<file path="src/rtl/spi_cmd_blink.sv">
// spi_cmd_blink: parses 2-byte SPI commands (opcode, argument) into LED mode / blink-period registers.
// Optional macro SPI_CMD_TIMEOUT_EN: abandons a command whose argument byte fails to arrive in time.
module spi_cmd_blink #(
  parameter int unsigned CLK_HZ        = 50000000,
  parameter int unsigned TICK_HZ       = 1000,
  parameter logic [7:0]  DEFAULT_HALF  = 8'd250,
  parameter int unsigned TIMEOUT_TICKS = 16
) (
  input  logic       i_clk,
  input  logic       i_rst_n,
  input  logic       i_spi_s_cs_n,
  input  logic       i_rx_done,
  input  logic [7:0] i_rx_data,
  output logic       o_led,
  output logic [1:0] o_mode,
  output logic [7:0] o_half,
  output logic       o_cmd_valid,
  output logic       o_cmd_err
);

  localparam int unsigned PRE_CNT = CLK_HZ / TICK_HZ;
  localparam int unsigned PRE_W   = (PRE_CNT > 1) ? $clog2(PRE_CNT) : 1;

  localparam logic [7:0] OP_MODE   = 8'h10;
  localparam logic [7:0] OP_HALF   = 8'h20;
  localparam logic [7:0] OP_CLRERR = 8'h30;

  localparam logic [1:0] MODE_OFF   = 2'd0;
  localparam logic [1:0] MODE_ON    = 2'd1;
  localparam logic [1:0] MODE_BLINK = 2'd2;
  localparam logic [1:0] MODE_BAD   = 2'd3;

  typedef enum logic [1:0] {
    S_IDLE = 2'd0,
    S_ARG  = 2'd1,
    S_EXEC = 2'd2
  } state_t;

  state_t           state_q;
  state_t           state_d;
  logic             done_q;
  logic             strobe_c;
  logic [7:0]       opcode_q;
  logic [7:0]       arg_q;
  logic [PRE_W-1:0] pre_q;
  logic             tick_c;
  logic [7:0]       half_cnt_q;
  logic             timeout_c;

  logic ld_op_c;
  logic ld_arg_c;
  logic exec_c;
  logic abort_c;
  logic mode_wr_c;
  logic half_wr_c;
  logic err_set_c;
  logic err_clr_c;

  // Rising edge of the upstream done flag is the only byte event.
  always_ff @(posedge i_clk or negedge i_rst_n) begin
    if (!i_rst_n) done_q <= 1'b0;
    else          done_q <= i_rx_done;
  end

  assign strobe_c = i_rx_done & ~done_q;

  // Free-running time-base prescaler.
  always_ff @(posedge i_clk or negedge i_rst_n) begin
    if (!i_rst_n)                            pre_q <= '0;
    else if (pre_q == PRE_W'(PRE_CNT - 1))   pre_q <= '0;
    else                                     pre_q <= pre_q + PRE_W'(1);
  end

  assign tick_c = (pre_q == PRE_W'(PRE_CNT - 1));

`ifdef SPI_CMD_TIMEOUT_EN
  localparam int unsigned TO_W = $clog2(TIMEOUT_TICKS + 2);
  logic [TO_W-1:0] to_cnt_q;

  // Counts ticks spent waiting for the argument byte; zero outside ARG.
  always_ff @(posedge i_clk or negedge i_rst_n) begin
    if (!i_rst_n)              to_cnt_q <= '0;
    else if (state_q != S_ARG) to_cnt_q <= '0;
    else if (tick_c)           to_cnt_q <= to_cnt_q + TO_W'(1);
  end

  assign timeout_c = (state_q == S_ARG) && (to_cnt_q == TO_W'(TIMEOUT_TICKS));
`else
  // ARG waits for its byte indefinitely.
  assign timeout_c = 1'b0 && (TIMEOUT_TICKS != 0);
`endif

  // Parser state register.
  always_ff @(posedge i_clk or negedge i_rst_n) begin
    if (!i_rst_n) state_q <= S_IDLE;
    else          state_q <= state_d;
  end

  // Next state: a high chip select resynchronises the parser.
  always_comb begin
    state_d = state_q;
    if (i_spi_s_cs_n) begin
      state_d = S_IDLE;
    end else begin
      case (state_q)
        S_IDLE:  if (strobe_c) state_d = S_ARG;
        S_ARG: begin
          if (strobe_c)       state_d = S_EXEC;
          else if (timeout_c) state_d = S_IDLE;
        end
        S_EXEC:  state_d = S_IDLE;
        default: state_d = S_IDLE;
      endcase
    end
  end

  // Parser control outputs.
  always_comb begin
    ld_op_c  = 1'b0;
    ld_arg_c = 1'b0;
    abort_c  = 1'b0;
    exec_c   = (state_q == S_EXEC);
    if (!i_spi_s_cs_n) begin
      case (state_q)
        S_IDLE:  ld_op_c = strobe_c;
        S_ARG: begin
          ld_arg_c = strobe_c;
          abort_c  = ~strobe_c & timeout_c;
        end
        default: ;
      endcase
    end
  end

  // Command decode during the execute cycle.
  always_comb begin
    mode_wr_c = 1'b0;
    half_wr_c = 1'b0;
    err_set_c = abort_c;
    err_clr_c = 1'b0;
    if (exec_c) begin
      case (opcode_q)
        OP_MODE: begin
          if (arg_q[1:0] == MODE_BAD) err_set_c = 1'b1;
          else                        mode_wr_c = 1'b1;
        end
        OP_HALF:   half_wr_c = 1'b1;
        OP_CLRERR: err_clr_c = 1'b1;
        default:   err_set_c = 1'b1;
      endcase
    end
  end

  // Command bytes and architectural registers.
  always_ff @(posedge i_clk or negedge i_rst_n) begin
    if (!i_rst_n) begin
      opcode_q    <= '0;
      arg_q       <= '0;
      o_mode      <= MODE_BLINK;
      o_half      <= DEFAULT_HALF;
      o_cmd_valid <= 1'b0;
      o_cmd_err   <= 1'b0;
    end else begin
      o_cmd_valid <= exec_c;
      if (ld_op_c)   opcode_q <= i_rx_data;
      if (ld_arg_c)  arg_q    <= i_rx_data;
      if (mode_wr_c) o_mode   <= arg_q[1:0];
      if (half_wr_c) o_half   <= (arg_q == 8'd0) ? 8'd1 : arg_q;
      if (err_set_c)      o_cmd_err <= 1'b1;
      else if (err_clr_c) o_cmd_err <= 1'b0;
    end
  end

  // LED drive: steady in off/on, toggles every o_half ticks in blink.
  always_ff @(posedge i_clk or negedge i_rst_n) begin
    if (!i_rst_n) begin
      o_led      <= 1'b0;
      half_cnt_q <= '0;
    end else if (mode_wr_c) begin
      half_cnt_q <= '0;
      o_led      <= (arg_q[1:0] != MODE_OFF);
    end else if (o_mode != MODE_BLINK) begin
      half_cnt_q <= '0;
      o_led      <= (o_mode == MODE_ON);
    end else if (half_wr_c) begin
      half_cnt_q <= '0;
    end else if (tick_c) begin
      if (half_cnt_q >= o_half - 8'd1) begin
        half_cnt_q <= '0;
        o_led      <= ~o_led;
      end else begin
        half_cnt_q <= half_cnt_q + 8'd1;
      end
    end
  end

endmodule
</file>
<file path="config.mk">
export PLATFORM = ihp-sg13g2
export DESIGN_NAME = spi_cmd_blink
export DESIGN_NICKNAME = d
export VERILOG_FILES = /design/src/rtl/spi_cmd_blink.sv
export SDC_FILE = /design/constraint.sdc
export NUM_CORES = 1
export LEC_CHECK = 0
export BUFFER_PORTS_ARGS = -buffer_cell sg13g2_buf_2
export CAP_MARGIN = 20
export CORE_MARGIN = 20
export CORE_UTILIZATION = 33
export DETAILED_ROUTE_END_ITERATION = 8
export GPL_ROUTABILITY_DRIVEN = 0
export GPL_TIMING_DRIVEN = 0
export PLACE_DENSITY_LB_ADDON = 0.2
export SLEW_MARGIN = 20
export SYNTH_ARGS = -nofsm -noshare
export SYNTH_HDL_FRONTEND = slang
export SYNTH_SLANG_ARGS = --single-unit
</file>
<file path="constraint.sdc">
create_clock -name i_clk -period 1.4 [get_ports i_clk]
set_input_delay 0.42 -clock i_clk [delete_from_list [all_inputs] [get_ports i_clk]]
set_output_delay 0.42 -clock i_clk [all_outputs]
set_load 0.05 [all_outputs]
</file>
== Word-level counts from Yosys, hierarchy flattened ==
Index checks and enable logic that the tools add are counted.

* Equal/unequal tests: 12
* Add/sub/neg operators: 3
* Multiply operators: 0
* Mux-type cells: 32
* Magnitude comparators: 1
* Div/mod/pow operators: 0
* Reduce and logical (&&, ||, !) cells: 10
* Bitwise gates (word level): 3
* Shifts and indexed selects: 0

{| class="wikitable"
|+ Operator list
! kind !! number
|-
| two-way mux 8 bit || 6
|-
| two-way mux 1 bit || 20
|-
| adder 16 x 1 -> 16 bit (second input constant) || 1
|-
| equality test 16 bit (second input constant) || 1
|-
| equality test 8 x 6 -> 1 bit (second input constant) || 2
|-
| two-way mux 16 bit || 1
|-
| adder 8 x 1 -> 8 bit (second input constant) || 1
|-
| equality test 8 x 5 -> 1 bit (second input constant) || 1
|-
| >= comparator 8 bit || 1
|-
| zero test 8 bit || 1
|-
| subtractor 8 x 1 -> 8 bit (second input constant) || 1
|-
| two-way mux 2 bit || 3
|-
| != test 3 bit (second input constant) || 2
|-
| nonzero test 3 bit || 2
|-
| equality test 2 x 1 -> 1 bit (second input constant) || 2
|-
| equality test 2 bit (second input constant) || 2
|-
| case mux 2 bit (2 select lines) || 1
|-
| nonzero test 2 bit || 2
|-
| nonzero test 4 bit || 1
|-
| != test 3 x 2 -> 1 bit (second input constant) || 1
|-
| AND reduction 3 bit || 1
|-
| zero test 2 bit || 1
|-
| != test 2 bit (second input constant) || 1
|-
| NOT 1 bit || 2
|-
| 4 further kinds || 4
|}

* Word-level logic and storage cells: 72
* Memories: 0
* Memory bits (writable): 0
* ROM bits: 0
* Flip-flop bits (word level): 56
* Input bits: 12
* Latch bits: 0

== Logic depth before layout (Yosys ltp) ==
Gate-level depths: netlist of the first run.

* Word-level depth: 7
* Gate-level depth with buffers: 9
* Gate-level depth less buffers: 7

== Least setup slack after synthesis of the first run ==
No wires, ideal clock.

* Kind: flip-flop to flip-flop
* From: register o_half[2]
* To: register half_cnt_q[2]
* Stages on the path, launching flop included: 10
* Library setup time: 117 ps
* Arrival: 1396 ps
* Data required time: 1283 ps
* Path slack: -113 ps
* Cells stage by stage: dfrbpq_1 buf_8 or2_2 or3_1 a221oi_1 and3_1 buf_1 nand3_1 a21oi_2 a21o_1

* Cells in the longest elaborated chain, start to end: 7

{| class="wikitable"
|+ Ends and longest elaborated chain
! what !! line !! RTL
|-
| from (decl) || 16 || <nowiki>output logic [7:0] o_half,</nowiki>
|-
| from (signal assigned) || 168 || <nowiki>if (half_wr_c) o_half <= (arg_q == 8'd0) ? 8'd1 : arg_q;</nowiki>
|-
| subtractor 8 x 1 -> 8 bit || 188 || <nowiki>if (half_cnt_q >= o_half - 8'd1) begin</nowiki>
|-
| >= comparator 8 bit || 188 ||
|-
| two-way mux 8 bit || 188 ||
|-
| two-way mux 8 bit || 187 || <nowiki>end else if (tick_c) begin</nowiki>
|-
| two-way mux 8 bit || 185 || <nowiki>end else if (half_wr_c) begin</nowiki>
|-
| two-way mux 8 bit || 182 || <nowiki>end else if (o_mode != MODE_BLINK) begin</nowiki>
|-
| two-way mux 8 bit || 179 || <nowiki>end else if (mode_wr_c) begin</nowiki>
|-
| to (signal assigned) || 192 || <nowiki>half_cnt_q <= half_cnt_q + 8'd1;</nowiki>
|-
| to (decl) || 47 || <nowiki>logic [7:0] half_cnt_q;</nowiki>
|}

Every way passes these cells. The select of a mux whose other input is x is not followed.
A chain may end at the register's enable or synchronous reset.

== Final worst setup path of the first run ==
* From: register o_half[0]
* To: register o_led

* Cells in the longest elaborated chain, start to end: 4

{| class="wikitable"
|+ Ends and longest elaborated chain
! what !! line !! RTL
|-
| subtractor 8 x 1 -> 8 bit || 188 ||
|-
| >= comparator 8 bit || 188 ||
|-
| nonzero test 3 bit (no line) || n/a ||
|-
| AND reduction 3 bit (no line) || n/a ||
|-
| to (signal assigned) || 181 || <nowiki>o_led <= (arg_q[1:0] != MODE_OFF);</nowiki>
|-
| to (signal assigned) || 184 || <nowiki>o_led <= (o_mode == MODE_ON);</nowiki>
|-
| to (signal assigned) || 190 || <nowiki>o_led <= ~o_led;</nowiki>
|-
| to (decl) || 14 || <nowiki>output logic o_led,</nowiki>
|}

Every way passes these cells.

==> results.md, run 1 <==
- Violated checks: setup timing
- Util after Layout: 39.8%
- #FFs+latches synth: 56
- Register-to-register setup slack: -0.06 ns
- Crit share post-route: 104%
- Arrival time at the worst endpoint: 1.56 ns
- Rows: 33
- Max Cap Violations: 0
- DIE AREA: 28100 um2
- Buf/Inv on CP: 3
- # fillers: 1004
- RSZ-0062 raised after global routing: yes
- VDD IR-drop max: 5650 uV
- Post-layout min period: 1.46 ns
- Syn Inst Count: 300
- Vias in the first global route: 2514
- CTS H-Tree Depth: 3
- Cells along the critical path: buf_8, or2_2, nor3_2, a22oi_1, a221oi_1, a221oi_1, buf_4, buf_16, o21ai_1, nand4_1
- Clk Latency, worst-skew pair: 0.24 ns
- Metal4 WL: 106 um
- Port Buf Inserts: 24
- Synthesized cell area: 5370 um2
- Clock-pin slew on the worst setup and hold paths: 0.05 ns
- # IOs: 25
- Crit-path leading delay family: compound AO/OA/AOI/OAI gates
- Grt ovf: 0
- Drt initial violations: 92
- Fmax: 687 MHz
- Die width: 168 um
- Slowest-stage cell, CP: dfrbpq_2
- CTS Root Cell: buf_4
- CTS Sinks: 56
- Status: complete, but fails checks
- Share of cells above drive strength 1: 23.3%
- Power per cell area: 527 nW/um2
- Clock buffer depth: 2
- Largest net degree at the start of global routing: 9
- Fin. Hold Viols: 0
- Routed Antenna Nets: 0
- DRC: 0
- # diodes: 0
- Metal2 WL: 5.19 mm
- Worst Max-Slew Pin Slew: 0.318 ns
- Critical Path Sink Type: register
- Non-Filler Instances: 382
- Max-fanout violation count: 0
- DR vias/cell: 6.22
- Most frequent CP cell: a221oi_1
- CTS tree: built
- Synth Area per Inst: 17.9 um2
- Tap cells: 0
- Core area: 15900 um2
- Global-route wire length before repair: 15.9 mm
- Worst endpoint required time: 1.51 ns
- Setup crit start kind: register
- Total number of vias: 2375
- Register area share after synthesis: 51.1%
- Max-slew headroom: 87.3%
- GRT Overall Usage: 4.94%
- Area grow syn2layout: 17.6%
- Max-slew violations: 0
- Net Count, Synth: 312
- Yosys cell types: 37
- Die Y: 168 um
- Setup CP Type: reg -> reg
- Metal3 Wirelength: 4.73 mm
- Synth Warn #: 1
- Placed cells: 344
- Leak: 628 nW
- Synth Flop Type: dfrbpq_1
- WL final: 10.0 mm
- Slowest Stage Delay on Critical Path: 0.20 ns
- Crit Path Max Fanout: 8
- Initial Utilization: 33.8%
- Final setup viols: 9
- Clk_skew: 0.00876 ns
- Routed wire per std cell: 26.2 um
- Worst Hold Class: in -> reg
- Final setup margin: -0.0554 ns
- Antenna violations before repair: 0
- TritonRoute pass-1 iters: 4
- Total CTS buffers: 9
- Post-detail-place hpwl: 7.32 mm
- Final #Nets: 389
state kept, by name (all words and copies together) (netlist names):
name,count
arg_q,8
pre_q,16
o_half,8
done_q,1
state_q,2
o_cmd_err,1
half_cnt_q,8
o_cmd_valid,1
o_led,1
opcode_q,8
o_mode,2
area by class of cell:
class | instances | area, um2 | area share, %
buffer | 12 | 194 | 3.07
inverter | 24 | 131 | 2.07
timing repair buffer | 67 | 708 | 11.2
multi-input combinational | 207 | 2340 | 37.1
sequential | 56 | 2760 | 43.7
clock buffer | 16 | 181 | 2.87
metal layers:
metal	global-route usage [%]	share of wire, %	up-vias
Metal3	8.41	47	34
Metal1	-	-	1256
Metal4	0	1.1	0
Metal5	0	0	-
Metal2	11.7	52	1085
cell families after synthesis:
logic type	count (synthesis)	synth area share [%]
muxes	19	6.45
buffers and inverters	37	5.98
AOI/OAI and AO/OA	56	11.4
and+or+nand+nor	116	20.7
DFF	56	51.1
xor gates and xnor gates	16	4.32
cell usage after synthesis (4+ instances only):
| library cell | n | area (um2) |
|---|---|---|
| a21o_1 | 9 | 114 |
| a21oi_1 | 9 | 81.6 |
| a21oi_2 | 6 | 87.1 |
| a221oi_1 | 6 | 87.1 |
| a22oi_1 | 4 | 43.4 |
| and3_1 | 4 | 50.8 |
| buf_1 | 4 | 29.0 |
| buf_4 | 4 | 58.1 |
| buf_8 | 4 | 94.3 |
| dfrbpq_1 | 56 | 2740 |
| inv_1 | 24 | 131 |
| mux2_1 | 18 | 327 |
| nand2_1 | 26 | 189 |
| nand2b_1 | 7 | 63.5 |
| nand3_1 | 13 | 118 |
| nand4_1 | 7 | 76.2 |
| nor2_1 | 14 | 102 |
| nor2b_1 | 4 | 36.3 |
| nor3_1 | 8 | 72.6 |
| nor4_1 | 6 | 65.3 |
| o21ai_1 | 22 | 200 |
| or4_1 | 8 | 116 |
| xnor2_1 | 11 | 160 |
| xor2_1 | 5 | 72.6 |
power breakdown:
group          switching (mW)  internal (mW)
Combinational           0.136          0.129
Clock                   0.361          0.294
Sequential             0.0838           2.33
Total                   0.581           2.75
path summary, 6_finish.rpt:
path | end | cells after the start | start
setup / recovery | o_led | 10 | o_half[0]
hold / removal | done_q | 1 | i_rx_done
setup reg to reg | o_led | 10 | o_half[0]
hold reg to reg | pre_q[0] | 1 | pre_q[0]
max in group asynchronous | pre_q[3] | 3 | i_rst_n
min in group asynchronous | arg_q[5] | 2 | i_rst_n
layout by cell type (no fill, tap or decap), types with 4 or more instances in the layout:
cell,n
a21o_1,9
a21oi_1,7
a21oi_2,8
a221oi_1,6
a22oi_1,4
buf_1,38
buf_2,30
buf_4,16
buf_8,9
dfrbpq_1,48
dfrbpq_2,8
inv_1,24
mux2_1,18
nand2_1,25
nand2b_1,7
nand3_1,13
nand4_1,7
nor2_1,12
nor2b_1,4
nor3_1,6
nor3_2,4
nor4_1,6
o21ai_1,22
or4_1,8
xnor2_1,11
xor2_1,5
repair_timing:
item                       4_1_cts  5_1_grt
setup buffers                   16        7
hold buffers                     0        0
gates resized for setup         33       13
setup endpoints to repair       17       19
pin swaps                       19       21
gates cloned                     0        0
hold endpoints to repair         0        0
worst reg2reg max path, stage delays in order (launching register included):
cell and delay, ns:
dfrbpq_2 0.20, buf_8 0.08, or2_2 0.16, nor3_2 0.10, a22oi_1 0.11, a221oi_1 0.16
a221oi_1 0.11, buf_4 0.11, buf_16 0.08, o21ai_1 0.10, nand4_1 0.12
stage by stage:
step                      power [mW]  worst slack [ns]  TNS, ns  hold slack (ns)  area [um2]
after global routing            3.45            -0.133    -1.06            0.251        6310
final                           3.33           -0.0554   -0.371            0.276        6310
after global placement          2.69            -0.186    -1.39            0.270        5590
after floorplan                 2.58           -0.0202  -0.0491            0.259        5380
after detailed placement        2.70            -0.355    -3.92            0.277        5740
after CTS                       3.35           -0.0604   -0.336            0.261        6190
(Power assumes the default switching activity.)
==> inputs of run 2 (changes only) <==
- ABC_AREA: default -> 0
- CTS_BUF_LIST: default -> sg13g2_buf_8 sg13g2_buf_16
==> results.md, run 2 (synthesis results as in run 1) <==
- Rows: 33
- Core area: 15900 um2
- Clock network fraction of total power: 25.0%
- Grt ovf: 0
- Switch share: 17.4%
- Clock-pin slew on the worst setup and hold paths: 0.04 ns
- Sequential share of power: 67.6%
- Routed wire per std cell: 26.2 um
- DR vias/cell: 6.18
- # IOs: 25
- Max reg flops: 16
- Die Y: 168 um
- VDD IR-drop max: 8110 uV
- Largest register by flop count: pre_q
- Routed Antenna Nets: 0
- Drt initial violations: 104
- Fmax: 690 MHz
- Fin. Hold Viols: 0
- NetSw: 0.624 mW
- Share of cells above drive strength 1: 23.1%
- Clk_skew: 0.00467 ns
- Total CTS buffers: 9
- Worst Hold Class: reg -> reg
- Commonest cells after routing, fill and taps aside: dfrbpq_1, buf_1, buf_2
- Post-layout min period: 1.45 ns
- Worst endpoint required time: 1.44 ns
- Setup crit start kind: register
- DIE AREA: 28100 um2
- Die width: 168 um
- Metal4 WL: 134 um
- CTS tree: built
- Status: complete, but fails checks
- WL final: 10.1 mm
- Gate power share: 7.3%
- Setup CP Type: reg -> reg
- Worst Max-Slew Pin Slew: 0.321 ns
- Pwr Total: 3.58 mW
- Vias in the first global route: 2525
- CTS H-Tree Depth: 3
- Critical Path Sink Type: register
- Port Buf Inserts: 24
- TritonRoute pass-1 iters: 4
- RSZ-0062 raised after global routing: yes
- Tap cells: 0
- Max Cap Violations: 0
- Commonest non-fill, non-tap cell in the layout: dfrbpq_1
- CTS Sinks: 56
- Crit Path Max Fanout: 8
- Max-fanout violation count: 0
- Placed cells: 344
- Total number of vias: 2381
- Metal2 WL: 5.23 mm
- Post-detail-place hpwl: 7.32 mm
- Area grow syn2layout: 19.3%
- Final #Nets: 392
- Crit share post-route: 104%
- Largest net degree at the start of global routing: 9
- Util after Layout: 40.4%
- Non-Filler Instances: 385
- Max-slew violations: 0
- Max-slew headroom: 87.2%
- Arrival time at the worst endpoint: 1.49 ns
- Clk Latency, worst-skew pair: 0.18 ns
- Violated checks: setup timing
- DRC: 0
- GRT Overall Usage: 4.98%
- Final setup margin: -0.0501 ns
- Clock buffer depth: 2
- # diodes: 0
- P_int: 2.95 mW
- Antenna violations before repair: 0
- Final setup viols: 9
- Worst hold slack: 0.274 ns
- CTS Root Cell: buf_8
- Power per cell area: 558 nW/um2
- DR top layer: Metal4
- Global-route wire length before repair: 16.0 mm
- Initial Utilization: 33.8%
- Leak: 623 nW
- Metal3 Wirelength: 4.73 mm
[run 2: cell count changes in the layout (fill, tap and decap cells not counted), sizes merged]
| cell | change |
|---|---|
| inv | +7 |
| buf | -4 |
[run 2: worst paths after layout]
check / endpoint / cells past startpoint / slack [ns] / start
worst max register to register: half_cnt_q[7] / 11 / -0.05 / o_half[2]
worst min register to register: pre_q[0] / 1 / 0.27 / pre_q[0]
worst max-delay path: half_cnt_q[7] / 11 / -0.05 / o_half[2]
worst min-delay path: pre_q[0] / 1 / 0.27 / pre_q[0]
max in group asynchronous: pre_q[3] / 3 / 0.38 / i_rst_n
min in group asynchronous: o_cmd_err / 2 / 0.69 / i_rst_n
[run 2: critical path, stage by stage (launching register included)]
cell      delay (ns)
dfrbpq_2        0.20
buf_8           0.08
buf_1           0.08
nor2b_1         0.05
and2_1          0.08
or4_1           0.20
a221oi_1        0.14
a221oi_1        0.11
buf_4           0.11
buf_16          0.08
nand2b_1        0.08
a221oi_1        0.13
[run 2: timing repair]
action	CTS	global route
setup endpoints to repair	15	18
resized for setup	38	8
setup buffers	16	10
gates cloned	0	0
hold buffers	0	0
pin swaps	20	20
[run 2: stage by stage]
step	setup TNS (ns)	cell area [um2]	setup slack, ns
after floorplan	-0.0491	5380	-0.0202
after global placement	-1.39	5590	-0.186
after detailed placement	-3.92	5740	-0.355
after CTS	-0.384	6310	-0.0674
after global routing	-0.949	6410	-0.138
final	-0.165	6410	-0.0501
[run 2: cell type report]
type                            instances  area [um2]
Buffer                                 12         194
Inverter                               24         131
Timing Repair Buffer                   70         726
Clock buffer                            9         212
Sequential cell                        56        2750
Clock inverter                          7        38.1
Fill cell                            1001        9460
Multi-Input combinational cell        207        2350
[run 2: power by group through the flow]
stage                     Combinational (mW)  Clock, mW  Sequential [mW]
after floorplan                        0.153          0             2.43
after global placement                 0.247          0             2.44
after detailed placement               0.259          0             2.44
after CTS                              0.266      0.916             2.42
after global routing                   0.291      0.969             2.44
final                                  0.263      0.895             2.42
[run 2: layer usage]
layer,track usage [%],vias up
Metal2,11.9,1079
Metal1,-,1268
Metal3,8.41,34
Metal5,0,-
Metal4,0,0
==> inputs of run 3 (changes only) <==
--- a/config.mk
+++ b/config.mk
@@ -15,5 +15,5 @@
 export GPL_ROUTABILITY_DRIVEN = 0
 export GPL_TIMING_DRIVEN = 0
-export PLACE_DENSITY_LB_ADDON = 0.2
+export PLACE_DENSITY = 0.55
 export SLEW_MARGIN = 20
 export SYNTH_ARGS = -nofsm -noshare
==> constraint.sdc (replaced) <==
create_clock -name i_clk -period 1.4 [get_ports i_clk]
set_input_delay 0.42 -clock i_clk [delete_from_list [all_inputs] [get_ports i_clk]]
set_output_delay 0.42 -clock i_clk [all_outputs]
set_load 0.01 [all_outputs]
==> results.md, run 3 (synthesis results as in run 1) <==
- Routed wire per std cell: 26.3 um
- Max-slew headroom: 87.6%
- # diodes: 0
- Worst endpoint required time: 1.46 ns
- Clock-pin slew on the worst setup and hold paths: 0.03 ns
- Share of cells above drive strength 1: 22.5%
- Global-route wire length before repair: 15.5 mm
- TritonRoute pass-1 iters: 4
- Grt ovf: 0
- Hold buffers post-CTS: 0
- Area grow syn2layout: 17.0%
- Violated checks: setup timing
- CTS tree: built
- DRC: 0
- Max reg flops: 16
- Clock buffer depth: 2
- Clk_skew: 0.00210 ns
- Worst r2r dst: half_cnt_q[1]
- Max Cap Violations: 0
- Largest register by flop count: pre_q
- Final setup margin: -0.0932 ns
- Util after Layout: 39.6%
- Commonest cells after routing, fill and taps aside: dfrbpq_1, buf_1, buf_2
- Post-layout min period: 1.49 ns
- Crit share post-route: 107%
- Total number of vias: 2366
- VDD IR-drop max: 5670 uV
- Leak: 633 nW
- Reg2Reg Launch Point: o_half[0]
- Post-detail-place hpwl: 7.19 mm
- Rows: 33
- Max-slew violations: 0
- Vias in the first global route: 2443
- DR vias/cell: 6.33
- Clk Latency, worst-skew pair: 0.17 ns
- RSZ-0062 raised after global routing: yes
- Critical Path Sink Type: register
- Critical path origin: o_half[0]
- Fin. Hold Viols: 0
- Antenna violations before repair: 0
- Fmax: 670 MHz
- Hold Path Cell Cnt: 1
- Initial Utilization: 33.8%
- Register-to-register setup slack: -0.09 ns
- CTS H-Tree Depth: 3
- Cells along the critical path: buf_8, or2_2, or3_1, a221oi_1, buf_1, o21ai_1, buf_4, or4_1, a21oi_2, a21o_1
- Total CTS buffers: 9
- Largest net degree at the start of global routing: 9
- GRT Overall Usage: 4.75%
- Crit Path Max Fanout: 8
- Setup crit start kind: register
- Die Y: 168 um
- Pre-CTS setup slack: -0.387 ns
- Slowest-stage cell, CP: or4_1
- Power per cell area: 557 nW/um2
- Arrival time at the worst endpoint: 1.55 ns
- HP Start: pre_q[0]
- Max-fanout violation count: 0
- Routed Antenna Nets: 0
- Final setup viols: 9
- Port Buf Inserts: 24
- # fillers: 988
- CTS Sinks: 56
- Commonest non-fill, non-tap cell in the layout: dfrbpq_1
- CTS Root Cell: buf_8
- Slowest Stage Delay on Critical Path: 0.21 ns
- Drt initial violations: 105
- Worst Hold Path EP: pre_q[0]
- Worst Hold Class: reg -> reg
- Tap cells: 0
- Setup CP Type: reg -> reg
- Final #Nets: 388
- Worst Max-Slew Pin Slew: 0.311 ns
- DIE AREA: 28100 um2
- Core area: 15900 um2
- Status: complete, but fails checks
- R2r worst-path depth: 10
- Die width: 168 um
- WL final: 9.84 mm
- # IOs: 25
==> run 3: cell types whose count changed in the layout (fill, tap and decap cells not counted), sizes merged <==
cell,change
buf,-4
inv,-7
==> run 3: worst max path at each step <==
stage / slack (ns) / endpoint / depth (start not counted)
after detailed placement: -0.39 / half_cnt_q[7] / 11
after global routing: -0.16 / o_led / 10
after global placement: -0.16 / half_cnt_q[3] / 7
after floorplan: 0.02 / half_cnt_q[2] / 9
after CTS: -0.09 / half_cnt_q[3] / 10
final: -0.09 / half_cnt_q[1] / 10
==> run 3: layer usage <==
metal | GRT usage, % | routed length (um)
Metal2 | 11.6 | 5290
Metal3 | 7.84 | 4440
Metal4 | 0 | 100
Metal5 | 0 | 9
==> run 3: per-stage QoR <==
step	setup TNS, ns	hold slack [ns]	std cells	instance area (um2)	power (mW)
finish	-0.598	0.269	374	6280	3.50
global route	-1.15	0.291	374	6280	3.61
CTS	-0.395	0.287	367	6190	3.53
detailed placement	-3.80	0.276	345	5740	2.67
global placement	-1.12	0.270	324	5590	2.65
floorplan	0	0.259	300	5370	2.56
==> run 3: worst max-delay path, delay by kind of cell, from the launching register on <==
kind	cells	cell delay [ns]
compound gates	4	0.35
simple gates	3	0.52
buf+inv	3	0.31
flops	1	0.19
==> run 3: layout make-up <==
cell class | count | area, um2 | share of cell area [%]
Clock buffer | 9 | 212 | 3.38
Timing Repair Buffer | 67 | 677 | 10.8
Sequential cell | 56 | 2750 | 43.8
Buffer | 11 | 160 | 2.54
Inverter | 24 | 131 | 2.08
Multi-Input combinational cell | 207 | 2350 | 37.4
==> run 3: repair_timing <==
action                                 4_1_cts  5_1_grt
resized for setup                           30        6
endpoints found under the hold margin        0        0
pin swaps                                   18       11
setup endpoints to repair                   15       20
setup buffers                               15        8
==> run 3: power by group <==
part           switching, mW  internal [mW]
sequential            0.0804           2.33
combinational          0.108          0.126
clock                  0.377          0.474
total                  0.566           2.93
